`src/rtl/spi_slave.sv`:
```
// SPI mode-0 slave, oversampled in the system clock domain.
// SCLK/CS/MOSI are synchronized, edge-detected, and drive a two-state FSM
// with a one-deep tx holding register and an rx frame register.
module spi_slave #(
  parameter int unsigned DATA_W      = 8,
  parameter int unsigned SYNC_STAGES = 2
) (
  input  logic              clk,
  input  logic              rst,
  input  logic              spi_clk_i,
  input  logic              spi_cs_i,
  input  logic              spi_mosi_i,
  output logic              spi_miso_o,
  input  logic [DATA_W-1:0] tx_data_i,
  input  logic              tx_valid_i,
  output logic              tx_ready_o,
  output logic [DATA_W-1:0] rx_data_o,
  output logic              rx_valid_o,
  output logic              busy_o
);

  localparam int unsigned CNT_W = $clog2(DATA_W + 1);

  localparam logic [0:0] IDLE  = 1'b0;
  localparam logic [0:0] SHIFT = 1'b1;

  logic [SYNC_STAGES-1:0] sclk_sync, cs_sync, mosi_sync;
  logic                   sclk_d, cs_d;
  logic                   sclk_s, cs_s, mosi_s;
  logic                   sclk_rise, sclk_fall, cs_rise, cs_fall;

  logic [0:0]        state, state_n;
  logic [DATA_W-1:0] tx_shift, tx_shift_n;
  logic [DATA_W-2:0] rx_shift, rx_shift_n;
  logic [DATA_W-1:0] rx_word;
  logic [CNT_W-1:0]  cnt, cnt_n;
  logic              reload_pend, reload_pend_n;
  logic [DATA_W-1:0] hold_data, hold_data_n;
  logic              tx_ready_n;
  logic [DATA_W-1:0] rx_data_n;
  logic              rx_valid_n, busy_n, miso_n;
  logic              load, handshake;

  // Input synchronizers plus one extra stage for edge detection; reset to idle bus levels.
  always_ff @(posedge clk or posedge rst) begin
    if (rst) begin
      sclk_sync <= '0;
      cs_sync   <= '1;
      mosi_sync <= '0;
      sclk_d    <= 1'b0;
      cs_d      <= 1'b1;
    end else begin
      sclk_sync <= {sclk_sync[SYNC_STAGES-2:0], spi_clk_i};
      cs_sync   <= {cs_sync[SYNC_STAGES-2:0], spi_cs_i};
      mosi_sync <= {mosi_sync[SYNC_STAGES-2:0], spi_mosi_i};
      sclk_d    <= sclk_sync[SYNC_STAGES-1];
      cs_d      <= cs_sync[SYNC_STAGES-1];
    end
  end

  assign sclk_s    = sclk_sync[SYNC_STAGES-1];
  assign cs_s      = cs_sync[SYNC_STAGES-1];
  assign mosi_s    = mosi_sync[SYNC_STAGES-1];
  assign sclk_rise = sclk_s & ~sclk_d;
  assign sclk_fall = ~sclk_s & sclk_d;
  assign cs_rise   = cs_s & ~cs_d;
  assign cs_fall   = ~cs_s & cs_d;
  assign rx_word   = {rx_shift, mosi_s};
  assign handshake = tx_valid_i & tx_ready_o;

  // Next-state and datapath logic; CS rise takes priority over SCLK edges.
  always_comb begin
    state_n       = state;
    tx_shift_n    = tx_shift;
    rx_shift_n    = rx_shift;
    cnt_n         = cnt;
    reload_pend_n = reload_pend;
    rx_data_n     = rx_data_o;
    rx_valid_n    = 1'b0;
    load          = 1'b0;

    case (state)
      IDLE: begin
        if (cs_fall) begin
          state_n       = SHIFT;
          load          = 1'b1;
          cnt_n         = '0;
          rx_shift_n    = '0;
          reload_pend_n = 1'b0;
        end
      end
      SHIFT: begin
        if (cs_rise) begin
          state_n       = IDLE;
          cnt_n         = '0;
          rx_shift_n    = '0;
          tx_shift_n    = '0;
          reload_pend_n = 1'b0;
        end else if (sclk_rise) begin
          rx_shift_n = rx_word[DATA_W-2:0];
          if (cnt == CNT_W'(DATA_W - 1)) begin
            rx_data_n     = rx_word;
            rx_valid_n    = 1'b1;
            cnt_n         = '0;
            reload_pend_n = 1'b1;
          end else begin
            cnt_n = cnt + CNT_W'(1);
          end
        end else if (sclk_fall) begin
          if (reload_pend) begin
            load          = 1'b1;
            reload_pend_n = 1'b0;
          end else begin
            tx_shift_n = {tx_shift[DATA_W-2:0], 1'b0};
          end
        end
      end
      default: state_n = IDLE;
    endcase

    // Shifter always takes the pre-handshake holding contents.
    if (load) begin
      tx_shift_n = tx_ready_o ? '0 : hold_data;
    end

    hold_data_n = handshake ? tx_data_i : hold_data;
    if (handshake) begin
      tx_ready_n = 1'b0;
    end else if (load) begin
      tx_ready_n = 1'b1;
    end else begin
      tx_ready_n = tx_ready_o;
    end

    busy_n = (state_n == SHIFT);
    miso_n = (state_n == SHIFT) ? tx_shift_n[DATA_W-1] : 1'b0;
  end

  // State, datapath and registered outputs.
  always_ff @(posedge clk or posedge rst) begin
    if (rst) begin
      state       <= IDLE;
      tx_shift    <= '0;
      rx_shift    <= '0;
      cnt         <= '0;
      reload_pend <= 1'b0;
      hold_data   <= '0;
      tx_ready_o  <= 1'b1;
      rx_data_o   <= '0;
      rx_valid_o  <= 1'b0;
      busy_o      <= 1'b0;
      spi_miso_o  <= 1'b0;
    end else begin
      state       <= state_n;
      tx_shift    <= tx_shift_n;
      rx_shift    <= rx_shift_n;
      cnt         <= cnt_n;
      reload_pend <= reload_pend_n;
      hold_data   <= hold_data_n;
      tx_ready_o  <= tx_ready_n;
      rx_data_o   <= rx_data_n;
      rx_valid_o  <= rx_valid_n;
      busy_o      <= busy_n;
      spi_miso_o  <= miso_n;
    end
  end

endmodule

```
`config.mk`:
```
export PLATFORM = asap7
export DESIGN_NAME = spi_slave
export DESIGN_NICKNAME = d
export VERILOG_FILES = /design/src/rtl/spi_slave.sv
export SDC_FILE = /design/constraint.sdc
export NUM_CORES = 1
export LEC_CHECK = 0
export BUFFER_PORTS_ARGS = -buffer_cell BUFx2_ASAP7_75t_R
export CAP_MARGIN = 5
export CORE_UTILIZATION = 28
export CORNER = TC
export DETAILED_ROUTE_END_ITERATION = 10
export PLACE_DENSITY_LB_ADDON = 0.2
export SLEW_MARGIN = 20
export SYNTH_ARGS = -nofsm -noshare
export SYNTH_HDL_FRONTEND = slang
export SYNTH_SLANG_ARGS = --single-unit
```
`constraint.sdc`:
```
# times in ps, capacitances in fF
create_clock -name clk -period 340 [get_ports clk]
set_clock_uncertainty 10 [all_clocks]
set_input_delay 68 -clock clk [delete_from_list [all_inputs] [get_ports clk]]
set_output_delay 68 -clock clk [all_outputs]
set_load 2 [all_outputs]
```
Yosys cells after proc, flatten, opt, wreduce, memory -nomap -nowiden
Cells that the tools add are included.
- add/subtract/negate cells: 1
- equal/unequal tests: 7
- muxes and demuxes: 37
- bitwise gates (word level): 11
- reduce and logical (&&, ||, !) cells: 7
- operator list (cell ; number):
    8-bit 2-to-1 mux ; 7
    7-bit 2-to-1 mux ; 3
    1-bit 2-to-1 mux ; 18
    4-bit 2-to-1 mux ; 4
    7-bit one-hot mux with 2 select lines ; 1
    4-bit one-hot mux with 2 select lines ; 1
    4-bit AND reduction ; 2
    1-bit inverter ; 6
    1-bit one-hot mux with 2 select lines ; 3
    1-bit bitwise AND ; 5
    4-bit by 1-bit adder with 4-bit output (second input constant) ; 1
    4-bit by 3-bit == test with 1-bit output (second input constant) ; 1
    4-bit by 3-bit != test with 1-bit output (second input constant) ; 1
    4-bit != test (second input constant) ; 1
    2-bit nonzero test ; 2
    3-bit by 1-bit != test with 1-bit output (second input constant) ; 1
    3-bit by 2-bit != test with 1-bit output (second input constant) ; 1
    3-bit != test (second input constant) ; 1
    3-bit AND reduction ; 1
    3-bit nonzero test ; 1
    2-bit != test (second input constant) ; 1
    2-bit AND reduction ; 1
- flip-flop bits (word level): 48
- bits of input ports: 14
- word-level logic and storage cells: 79

Logic depth before layout (Yosys ltp)
Gate-level depths: netlist of run 1.
- depth in word-level cells: 8
- depth in mapped cells: 6
- depth with buffers taken out: 5

Least setup slack after synthesis of run 1
Ideal clock, no wire load.
- path kind: flip-flop to flip-flop
- start: reg cs_sync[1]
- end: reg tx_shift[2]
- setup time: 27.2 ps
- arrival time: 221.2 ps
- data required time: 302.8 ps
- path slack: 81.6 ps
- stages on the path, launching flop included: 7
- period minus slack after synthesis: 258.4 ps
- cell sequence: DFFASRHQNx1 > INVx4 > AO21x2 > BUFx3 > OR3x1 > OA211x2 > AOI21x1
- word-level cells in the longest chain between the ends: 6
- RTL lines (element ; line ; text):
    from (decl) ; 27 ; logic [SYNC_STAGES-1:0] sclk_sync, cs_sync, mosi_sync;
    from (signal assigned) ; 54 ; cs_sync <= {cs_sync[SYNC_STAGES-2:0], spi_cs_i};
    1-bit inverter ; 67 ; assign cs_fall = ~cs_s & cs_d;
    1-bit bitwise AND ; 67 ;
    1-bit 2-to-1 mux ; 84 ; if (cs_fall) begin
    1-bit one-hot mux with 2 select lines ; 82 ; case (state)
    3-bit by 2-bit != test with 1-bit output (no line), or another cell as far along ; - ;
    4-bit AND reduction (no line) ; - ;
    to (signal assigned) ; 155 ; tx_shift <= tx_shift_n;
    to (decl) ; 33 ; logic [DATA_W-1:0] tx_shift, tx_shift_n;
Parallel ways exist; a longest one is shown, timed or not. The select of a mux whose other input is x is not followed.
A chain may end at the register's enable or synchronous reset.

Worst setup path after layout of run 1
- start: reg cs_sync[1]
- end: reg cnt[0]
- word-level cells in the longest chain between the ends: 4
- RTL lines (element ; line ; text):
    1-bit inverter ; 67 ;
    1-bit bitwise AND ; 67 ;
    2-bit != test (no line) ; - ;
    2-bit AND reduction (no line) ; - ;
    to (signal assigned) ; 157 ; cnt <= cnt_n;
    to (decl) ; 36 ; logic [CNT_W-1:0] cnt, cnt_n;
Parallel ways exist; a longest one is shown, timed or not.

==> results of run 1 <==
state kept, by name (all words and copies together) (netlist names), 2 cells and up:
name       cells
rx_data_o      8
cs_sync        2
cnt            4
mosi_sync      2
rx_shift       7
tx_shift       8
sclk_sync      2
hold_data      8
worst max-delay path, stage by stage (launching register included):
cell and delay [ps]:
DFFASRHQNx1 88, INVx4 13, AO21x2 45, OR3x1 67, OR2x2 40, OAI21x1 8
path summary, 6_finish.rpt:
path	startpoint	to	slack (ps)	cells after the start
max	cs_sync[1]$_DFF_PP1_	cnt[0]$_DFFE_PP0P_	46	5
min	spi_clk_i	sclk_sync[0]$_DFF_PP0_	10	2
max reg2reg	cs_sync[1]$_DFF_PP1_	cnt[0]$_DFFE_PP0P_	46	5
min reg2reg	sclk_sync[0]$_DFF_PP0_	sclk_sync[1]$_DFF_PP0_	31	1
max in group asynchronous	rst	rx_shift[0]$_DFFE_PP0P_	222	3
min in group asynchronous	rst	tx_shift[3]$_DFFE_PP0P_	14	2
cell families after synthesis:
kind of cell / after synthesis / synth area share
compound gates: 58 / 0.219
simple gates: 39 / 0.114
flops: 48 / 0.595
buf+inv: 33 / 0.0701
other cells: 1 / 0.00143
timing repair:
action                    in CTS  in global routing
hold endpoints to repair       3                  0
setup buffers                  0                  0
hold buffers                   3                  0
where the power goes:
group | switching, W | total [W] | internal (W) | leakage [nW]
clock network | 0.0000530 | 0.0000707 | 0.0000176 | 0.495
logic | 0.0000508 | 0.000100 | 0.0000497 | 13.9
registers | 0.0000259 | 0.000196 | 0.000170 | 7.85
final cells by class:
class                   instances  area share
repair buffers                 32      0.0648
well taps                      76      0.0601
tie cells                      48      0.0569
flip-flops and latches         48       0.493
clock inverters                 2     0.00395
multi-input cells              97       0.276
inverters                      26      0.0348
clock buffers                   5     0.00989
metal layers:
layer	up-vias	global-route usage	wire length [um]	part of all wire
M3	50	0.0728	218	0.45
M1	707	-	-	-
M4	16	0.0176	31	0.064
M2	1055	0.0951	217	0.45
M5	0	0.0169	17	0.035
M7	-	0	0	0
M6	0	0	0	0
per-stage QoR:
step | utilization | setup slack, ps | instances | power (W) | cell area [um2]
2_1_floorplan | - | 72.2 | 226 | 0.000284 | 32.6
3_3_place_gp | 0.340 | 54.1 | 324 | 0.000301 | 36.1
3_5_place_dp | 0.340 | 51.8 | 324 | 0.000301 | 36.1
4_1_cts | 0.347 | 46.3 | 334 | 0.000371 | 36.9
5_1_grt | 0.347 | 39.5 | 334 | 0.000382 | 36.9
6_report | 0.347 | 46.5 | 334 | 0.000367 | 36.9
layout by cell type (no fill, tap or decap), types with 5 or more instances in the layout:
| master | netlist | layout |
|---|---|---|
| DFFASRHQNx1 | 48 | 48 |
| NAND2x1 | 19 | 19 |
| AOI21x1 | 9 | 9 |
| BUFx2 | 2 | 33 |
| OAI22x1 | 8 | 8 |
| INVx1 | 22 | 21 |
| AO21x2 | 5 | 5 |
| TIEHIx1 | 1 | 48 |
| OA21x2 | 19 | 19 |
| OA211x2 | 7 | 7 |
| OR3x1 | 8 | 8 |
==> results by group, run 1 <==
Outcome
  • Run status: completed

Timing
  • Fraction of the cycle the final worst path needs: 0.863
  • Hold_ws: 10.3 ps
  • Final Setup Violations: 0
  • Max Transition Viols Final: 0
  • Worst-margin pin slew: 146 ps
  • Setup repair after global routing missed its margin: false
  • Fin crit period: 294 ps
  • Final hold violation count: 0
  • Setup TNS: 0 ps
  • Highest Clock Rate: 3.41 GHz
  • Max-Slew Margin vs Limit: 0.545

Placed design
  • Final HPWL DP: 348 um
  • Count of port buffers added during placement: 25
  • Routability cong.: 0.544

Final layout
  • Multi-input gate area in the final layout: 10.2 um2
  • Share of layout cells above drive strength 1: 0.318
  • Synth-to-Final Area Change: 20.7%
  • Final Net Count: 272
  • Inserted Diodes: 0
  • Sequential cell area: 18.2 um2
  • Fill count: 546

Logic synthesis
  • Yosys Warn Count: 1
  • Fraction of synthesis flops using an asynchronous set or reset pin: 1.00
  • Combined area of all synthesized cells: 30.6 um2
  • Synthesized area divided by synthesized cell count: 0.171 um2
  • Largest cells by area after synthesis: DFFASRHQNx1 (60%), OA21x2 (6.3%), NAND2x1 (5.4%), OAI22x1 (3.8%), AOI21x1 (3.4%)
  • Number of different library cells in the post-synthesis netlist: 30
  • Post-Synthesis Cells: 179
  • Most instantiated library cell after synthesis: DFFASRHQNx1
  • Leading register cell type out of synthesis: DFFASRHQNx1
  • Flops & latches, synth: 48
  • Area fraction of the dominant cell type after synthesis: 0.595
  • Share of synthesized area occupied by flip-flops and latches: 0.595
  • Cell type with the largest total area after synthesis: DFFASRHQNx1
  • Commonest cells in the netlist: DFFASRHQNx1 (48), INVx1 (22), NAND2x1 (19), OA21x2 (19), AOI21x1 (9)

Die
  • Row count: 38
  • Die outline area: 155 um2
  • Placeable core region: 106 um2
  • # IOs: 26
  • Die X: 12.4 um
  • Starting density of the core: 0.287
  • Height of the chip: 12.4 um

Clocking
  • CTS sink cnt: 48
  • Clock buffer depth: 2
  • Num CTS Buffers: 5
  • H-Tree Depth: 2
  • Resized cells post-CTS: 0
  • Clk slew on worst S/H paths: 42 ps
  • Cell at the root of the clock tree: BUFx2
  • Clock tree from TritonCTS: built
  • Clock latency on the worst-skew pair: 57 ps

Critical path
  • Required arrival time at the worst endpoint: 367 ps
  • Arrival time worst endpoint: 320 ps
  • Sort of element at the start of the critical path: register
  • Worst setup EP type: register
  • Critical setup path kind: register to register
  • CP max FO: 13

Detailed routing
  • Via total after detailed routing: 1,828
  • Routed via count divided by cell count: 5.47
  • DRC violations left: 0
  • Routed wire per std cell: 1.45 um
  • Number of iterations in the first detailed-routing pass: 2
  • First DRT Iteration DRCs: 27
  • Total wirelength of the detailed-routed design: 484 um
  • Detail Route Antenna Nets: 0

Power
  • Areal power density over the cells: 9940 mW/mm2
  • Worst supply voltage drop on vdd: 2150 uV
  • Leak pwr: 22.3 nW

Global route
  • Overall global routing resource usage: 0.0408
  • Global-route wire length before repair: 788 um
  • Total congestion overflow: 0
  • Largest net degree at the start of global routing: 24
  • Via count of the first global-routing pass: 1,637

Min path
  • Class of the worst hold path: input port to register

Run
  • Maximum Capacitance Violations: 0
Power figures use the tool's default switching activity.
==> run 2: changes to the inputs <==
--- a/config.mk
+++ b/config.mk
@@ -9,6 +9,7 @@
 export CAP_MARGIN = 5
 export CORE_UTILIZATION = 28
 export CORNER = TC
+export CTS_BUF_LIST = BUFx8_ASAP7_75t_R
 export DETAILED_ROUTE_END_ITERATION = 10
 export PLACE_DENSITY_LB_ADDON = 0.2
 export SLEW_MARGIN = 20
==> constraint.sdc (replaced) <==
# times in ps, capacitances in fF
create_clock -name clk -period 340 [get_ports clk]
set_clock_uncertainty 10 [all_clocks]
set_input_delay 68 -clock clk [delete_from_list [all_inputs] [get_ports clk]]
set_output_delay 68 -clock clk [all_outputs]
set_load 10 [all_outputs]
==> results by group, run 2 (synthesis results as in run 1) <==
Global route
  • Total congestion overflow: 0 (unchanged)
  • Global-route wire length before repair: 788 um (unchanged)
  • Overall global routing resource usage: 0.0406 (was 0.0408)
  • Via count of the first global-routing pass: 1,632 (was 1,637)
  • Largest net degree at the start of global routing: 24 (unchanged)

Clocking
  • Clock tree from TritonCTS: built (unchanged)
  • Resized cells post-CTS: 0 (unchanged)
  • H-Tree Depth: 2 (unchanged)
  • Clock buffer depth: 2 (unchanged)
  • Clk slew on worst S/H paths: 18 ps (was 42 ps)
  • Cell at the root of the clock tree: BUFx8 (was BUFx2)
  • CTS sink cnt: 48 (unchanged)
  • Number of post-CTS setup repair buffers: 0 (unchanged)
  • Hold buffers post-CTS: 0 (was 3)
  • Clock latency on the worst-skew pair: 49 ps (was 57 ps)
  • Num CTS Buffers: 5 (unchanged)

Min path
  • Class of the worst hold path: input port to register (unchanged)

Critical path
  • Largest incremental delay on the critical path: 81 ps (was 88 ps)
  • CP max FO: 13 (unchanged)
  • Worst setup EP type: register (unchanged)
  • Crit path max-delay cell type: DFFASRHQNx1 (unchanged)
  • Required arrival time at the worst endpoint: 359 ps (was 367 ps)
  • Family with the most delay on the worst path: simple AND/OR/NAND/NOR gates (unchanged)
  • Critical setup path kind: register to register (unchanged)
  • Number of buffer and inverter stages on the critical path: 1 (unchanged)
  • Critical path, cell by cell: INVx4 -> AO21x2 -> OR3x1 -> OR2x2 -> OAI21x1 (unchanged)
  • Sort of element at the start of the critical path: register (unchanged)
  • Arrival time worst endpoint: 305 ps (was 320 ps)

Final layout
  • Inserted Diodes: 0 (unchanged)
  • Final core utilization: 0.349 (was 0.347)
  • Synth-to-Final Area Change: 21.6% (was 20.7%)
  • Highest-count cells in the layout ignoring fill and taps: DFFASRHQNx1 (48), TIEHIx1 (48), BUFx2 (25) (was DFFASRHQNx1 (48), TIEHIx1 (48), BUFx2 (33))
  • Final Net Count: 269 (was 272)
  • Fill count: 541 (was 546)
  • Share of layout cells above drive strength 1: 0.310 (was 0.318)
  • Biggest regs: hold_data: 8 flops, rx_data_o: 8 flops, tx_shift: 8 flops (unchanged)

Die
  • Height of the chip: 12.4 um (unchanged)
  • # IOs: 26 (unchanged)
  • Row count: 38 (unchanged)
  • Starting density of the core: 0.287 (unchanged)
  • Die X: 12.4 um (unchanged)
  • Placeable core region: 106 um2 (unchanged)
  • Die outline area: 155 um2 (unchanged)

Power
  • Areal power density over the cells: 11,300 mW/mm2 (was 9940 mW/mm2)
  • Leak pwr: 22.9 nW (was 22.3 nW)
  • Sequential share of power: 0.471 (was 0.533)
  • Clock Power Share: 0.257 (was 0.193)
  • Design internal power: 0.000274 W (was 0.000237 W)
  • Power Total: 0.000419 W (was 0.000367 W)
  • Proportion of total power due to net switching: 0.347 (was 0.354)
  • Comb pwr share: 0.272 (was 0.274)
  • Worst supply voltage drop on vdd: 3310 uV (was 2150 uV)
  • Net Sw Power: 0.000145 W (was 0.000130 W)

Placed design
  • Final HPWL DP: 348 um (unchanged)
  • Count of port buffers added during placement: 25 (unchanged)
  • Routability cong.: 0.544 (unchanged)
  • Worst setup slack before clock tree synthesis: 51.8 ps (unchanged)

Timing
  • Final Setup Violations: 0 (unchanged)
  • Max Transition Viols Final: 0 (unchanged)
  • Worst-margin pin slew: 145 ps (was 146 ps)
  • Post-route worst setup slack: 54.4 ps (was 46.5 ps)
  • Setup repair after global routing missed its margin: false (unchanged)
  • Highest Clock Rate: 3.50 GHz (was 3.41 GHz)
  • Final hold violation count: 0 (unchanged)
  • Fraction of the cycle the final worst path needs: 0.840 (was 0.863)
  • Fin crit period: 286 ps (was 294 ps)
  • Max-Slew Margin vs Limit: 0.545 (about the same)
  • Setup TNS: 0 ps (unchanged)

Detailed routing
  • Routed wire per std cell: 1.47 um (was 1.45 um)
  • Routed via count divided by cell count: 5.44 (was 5.47)
  • First DRT Iteration DRCs: 22 (was 27)
  • Detail Route Antenna Nets: 0 (unchanged)
  • Total wirelength of the detailed-routed design: 486 um (was 484 um)
  • Number of iterations in the first detailed-routing pass: 3 (was 2)
  • Via total after detailed routing: 1,800 (was 1,828)
  • DRC violations left: 0 (unchanged)

Run
  • Maximum Capacitance Violations: 0 (unchanged)

Outcome
  • Run status: completed (unchanged)
## run 2: cell types whose count changed in the layout (fill, tap and decap cells not counted)
cell,previous run,this run
BUFx2,33,25
BUFx8,0,5
## run 2: final cells by class
type	count	area, um2	area share
flip-flops and latches	48	18.2	0.490
clock inverters	2	0.146	0.00392
tie cells	48	2.10	0.0565
well taps	76	2.22	0.0596
repair buffers	29	2.17	0.0585
inverters	26	1.28	0.0345
multi-input cells	97	10.2	0.274
clock buffers	5	0.875	0.0235
## run 2: worst paths after layout
path                                        start                       end  slack, ps  depth (start not counted)
max                          cs_sync[1]$_DFF_PP1_        cnt[0]$_DFFE_PP0P_         54                          5
min                                    spi_mosi_i    mosi_sync[0]$_DFF_PP0_          9                          1
max reg2reg                  cs_sync[1]$_DFF_PP1_        cnt[0]$_DFFE_PP0P_         54                          5
min reg2reg                sclk_sync[0]$_DFF_PP0_    sclk_sync[1]$_DFF_PP0_         35                          1
max in group asynchronous                     rst  rx_data_o[0]$_DFFE_PP0P_        214                          3
min in group asynchronous                     rst   tx_shift[3]$_DFFE_PP0P_         29                          2
## run 2: power by group through the flow
stage / Sequential, W / Clock (W) / Combinational (W)
final: 0.000197 / 0.000107 / 0.000114
after CTS: 0.000198 / 0.000111 / 0.000115
after global placement: 0.000201 / 0 / 0.000113
after detailed placement: 0.000200 / 0 / 0.000115
after floorplan: 0.000196 / 0 / 0.000102
after global routing: 0.000200 / 0.000115 / 0.000120
## run 2: metrics by stage
stage               hold slack (ps)  std cells  cell area, um2
finish                         8.92        331            37.2
CTS                            8.00        331            37.2
floorplan                      36.6        226            32.6
global placement               36.8        324            36.1
global route                   6.91        331            37.2
detailed placement             37.7        324            36.1
## run 2: layer usage
| metal | share of wire | routed length [um] | global-route usage | up-vias |
|---|---|---|---|---|
| M2 | 0.44 | 216 | 0.0944 | 1037 |
| M6 | 0 | 0 | 0 | 0 |
| M4 | 0.062 | 30 | 0.0187 | 14 |
| M7 | 0 | 0 | 0 | - |
| M3 | 0.46 | 222 | 0.0730 | 48 |
| M1 | - | - | - | 701 |
| M5 | 0.035 | 17 | 0.0152 | 0 |
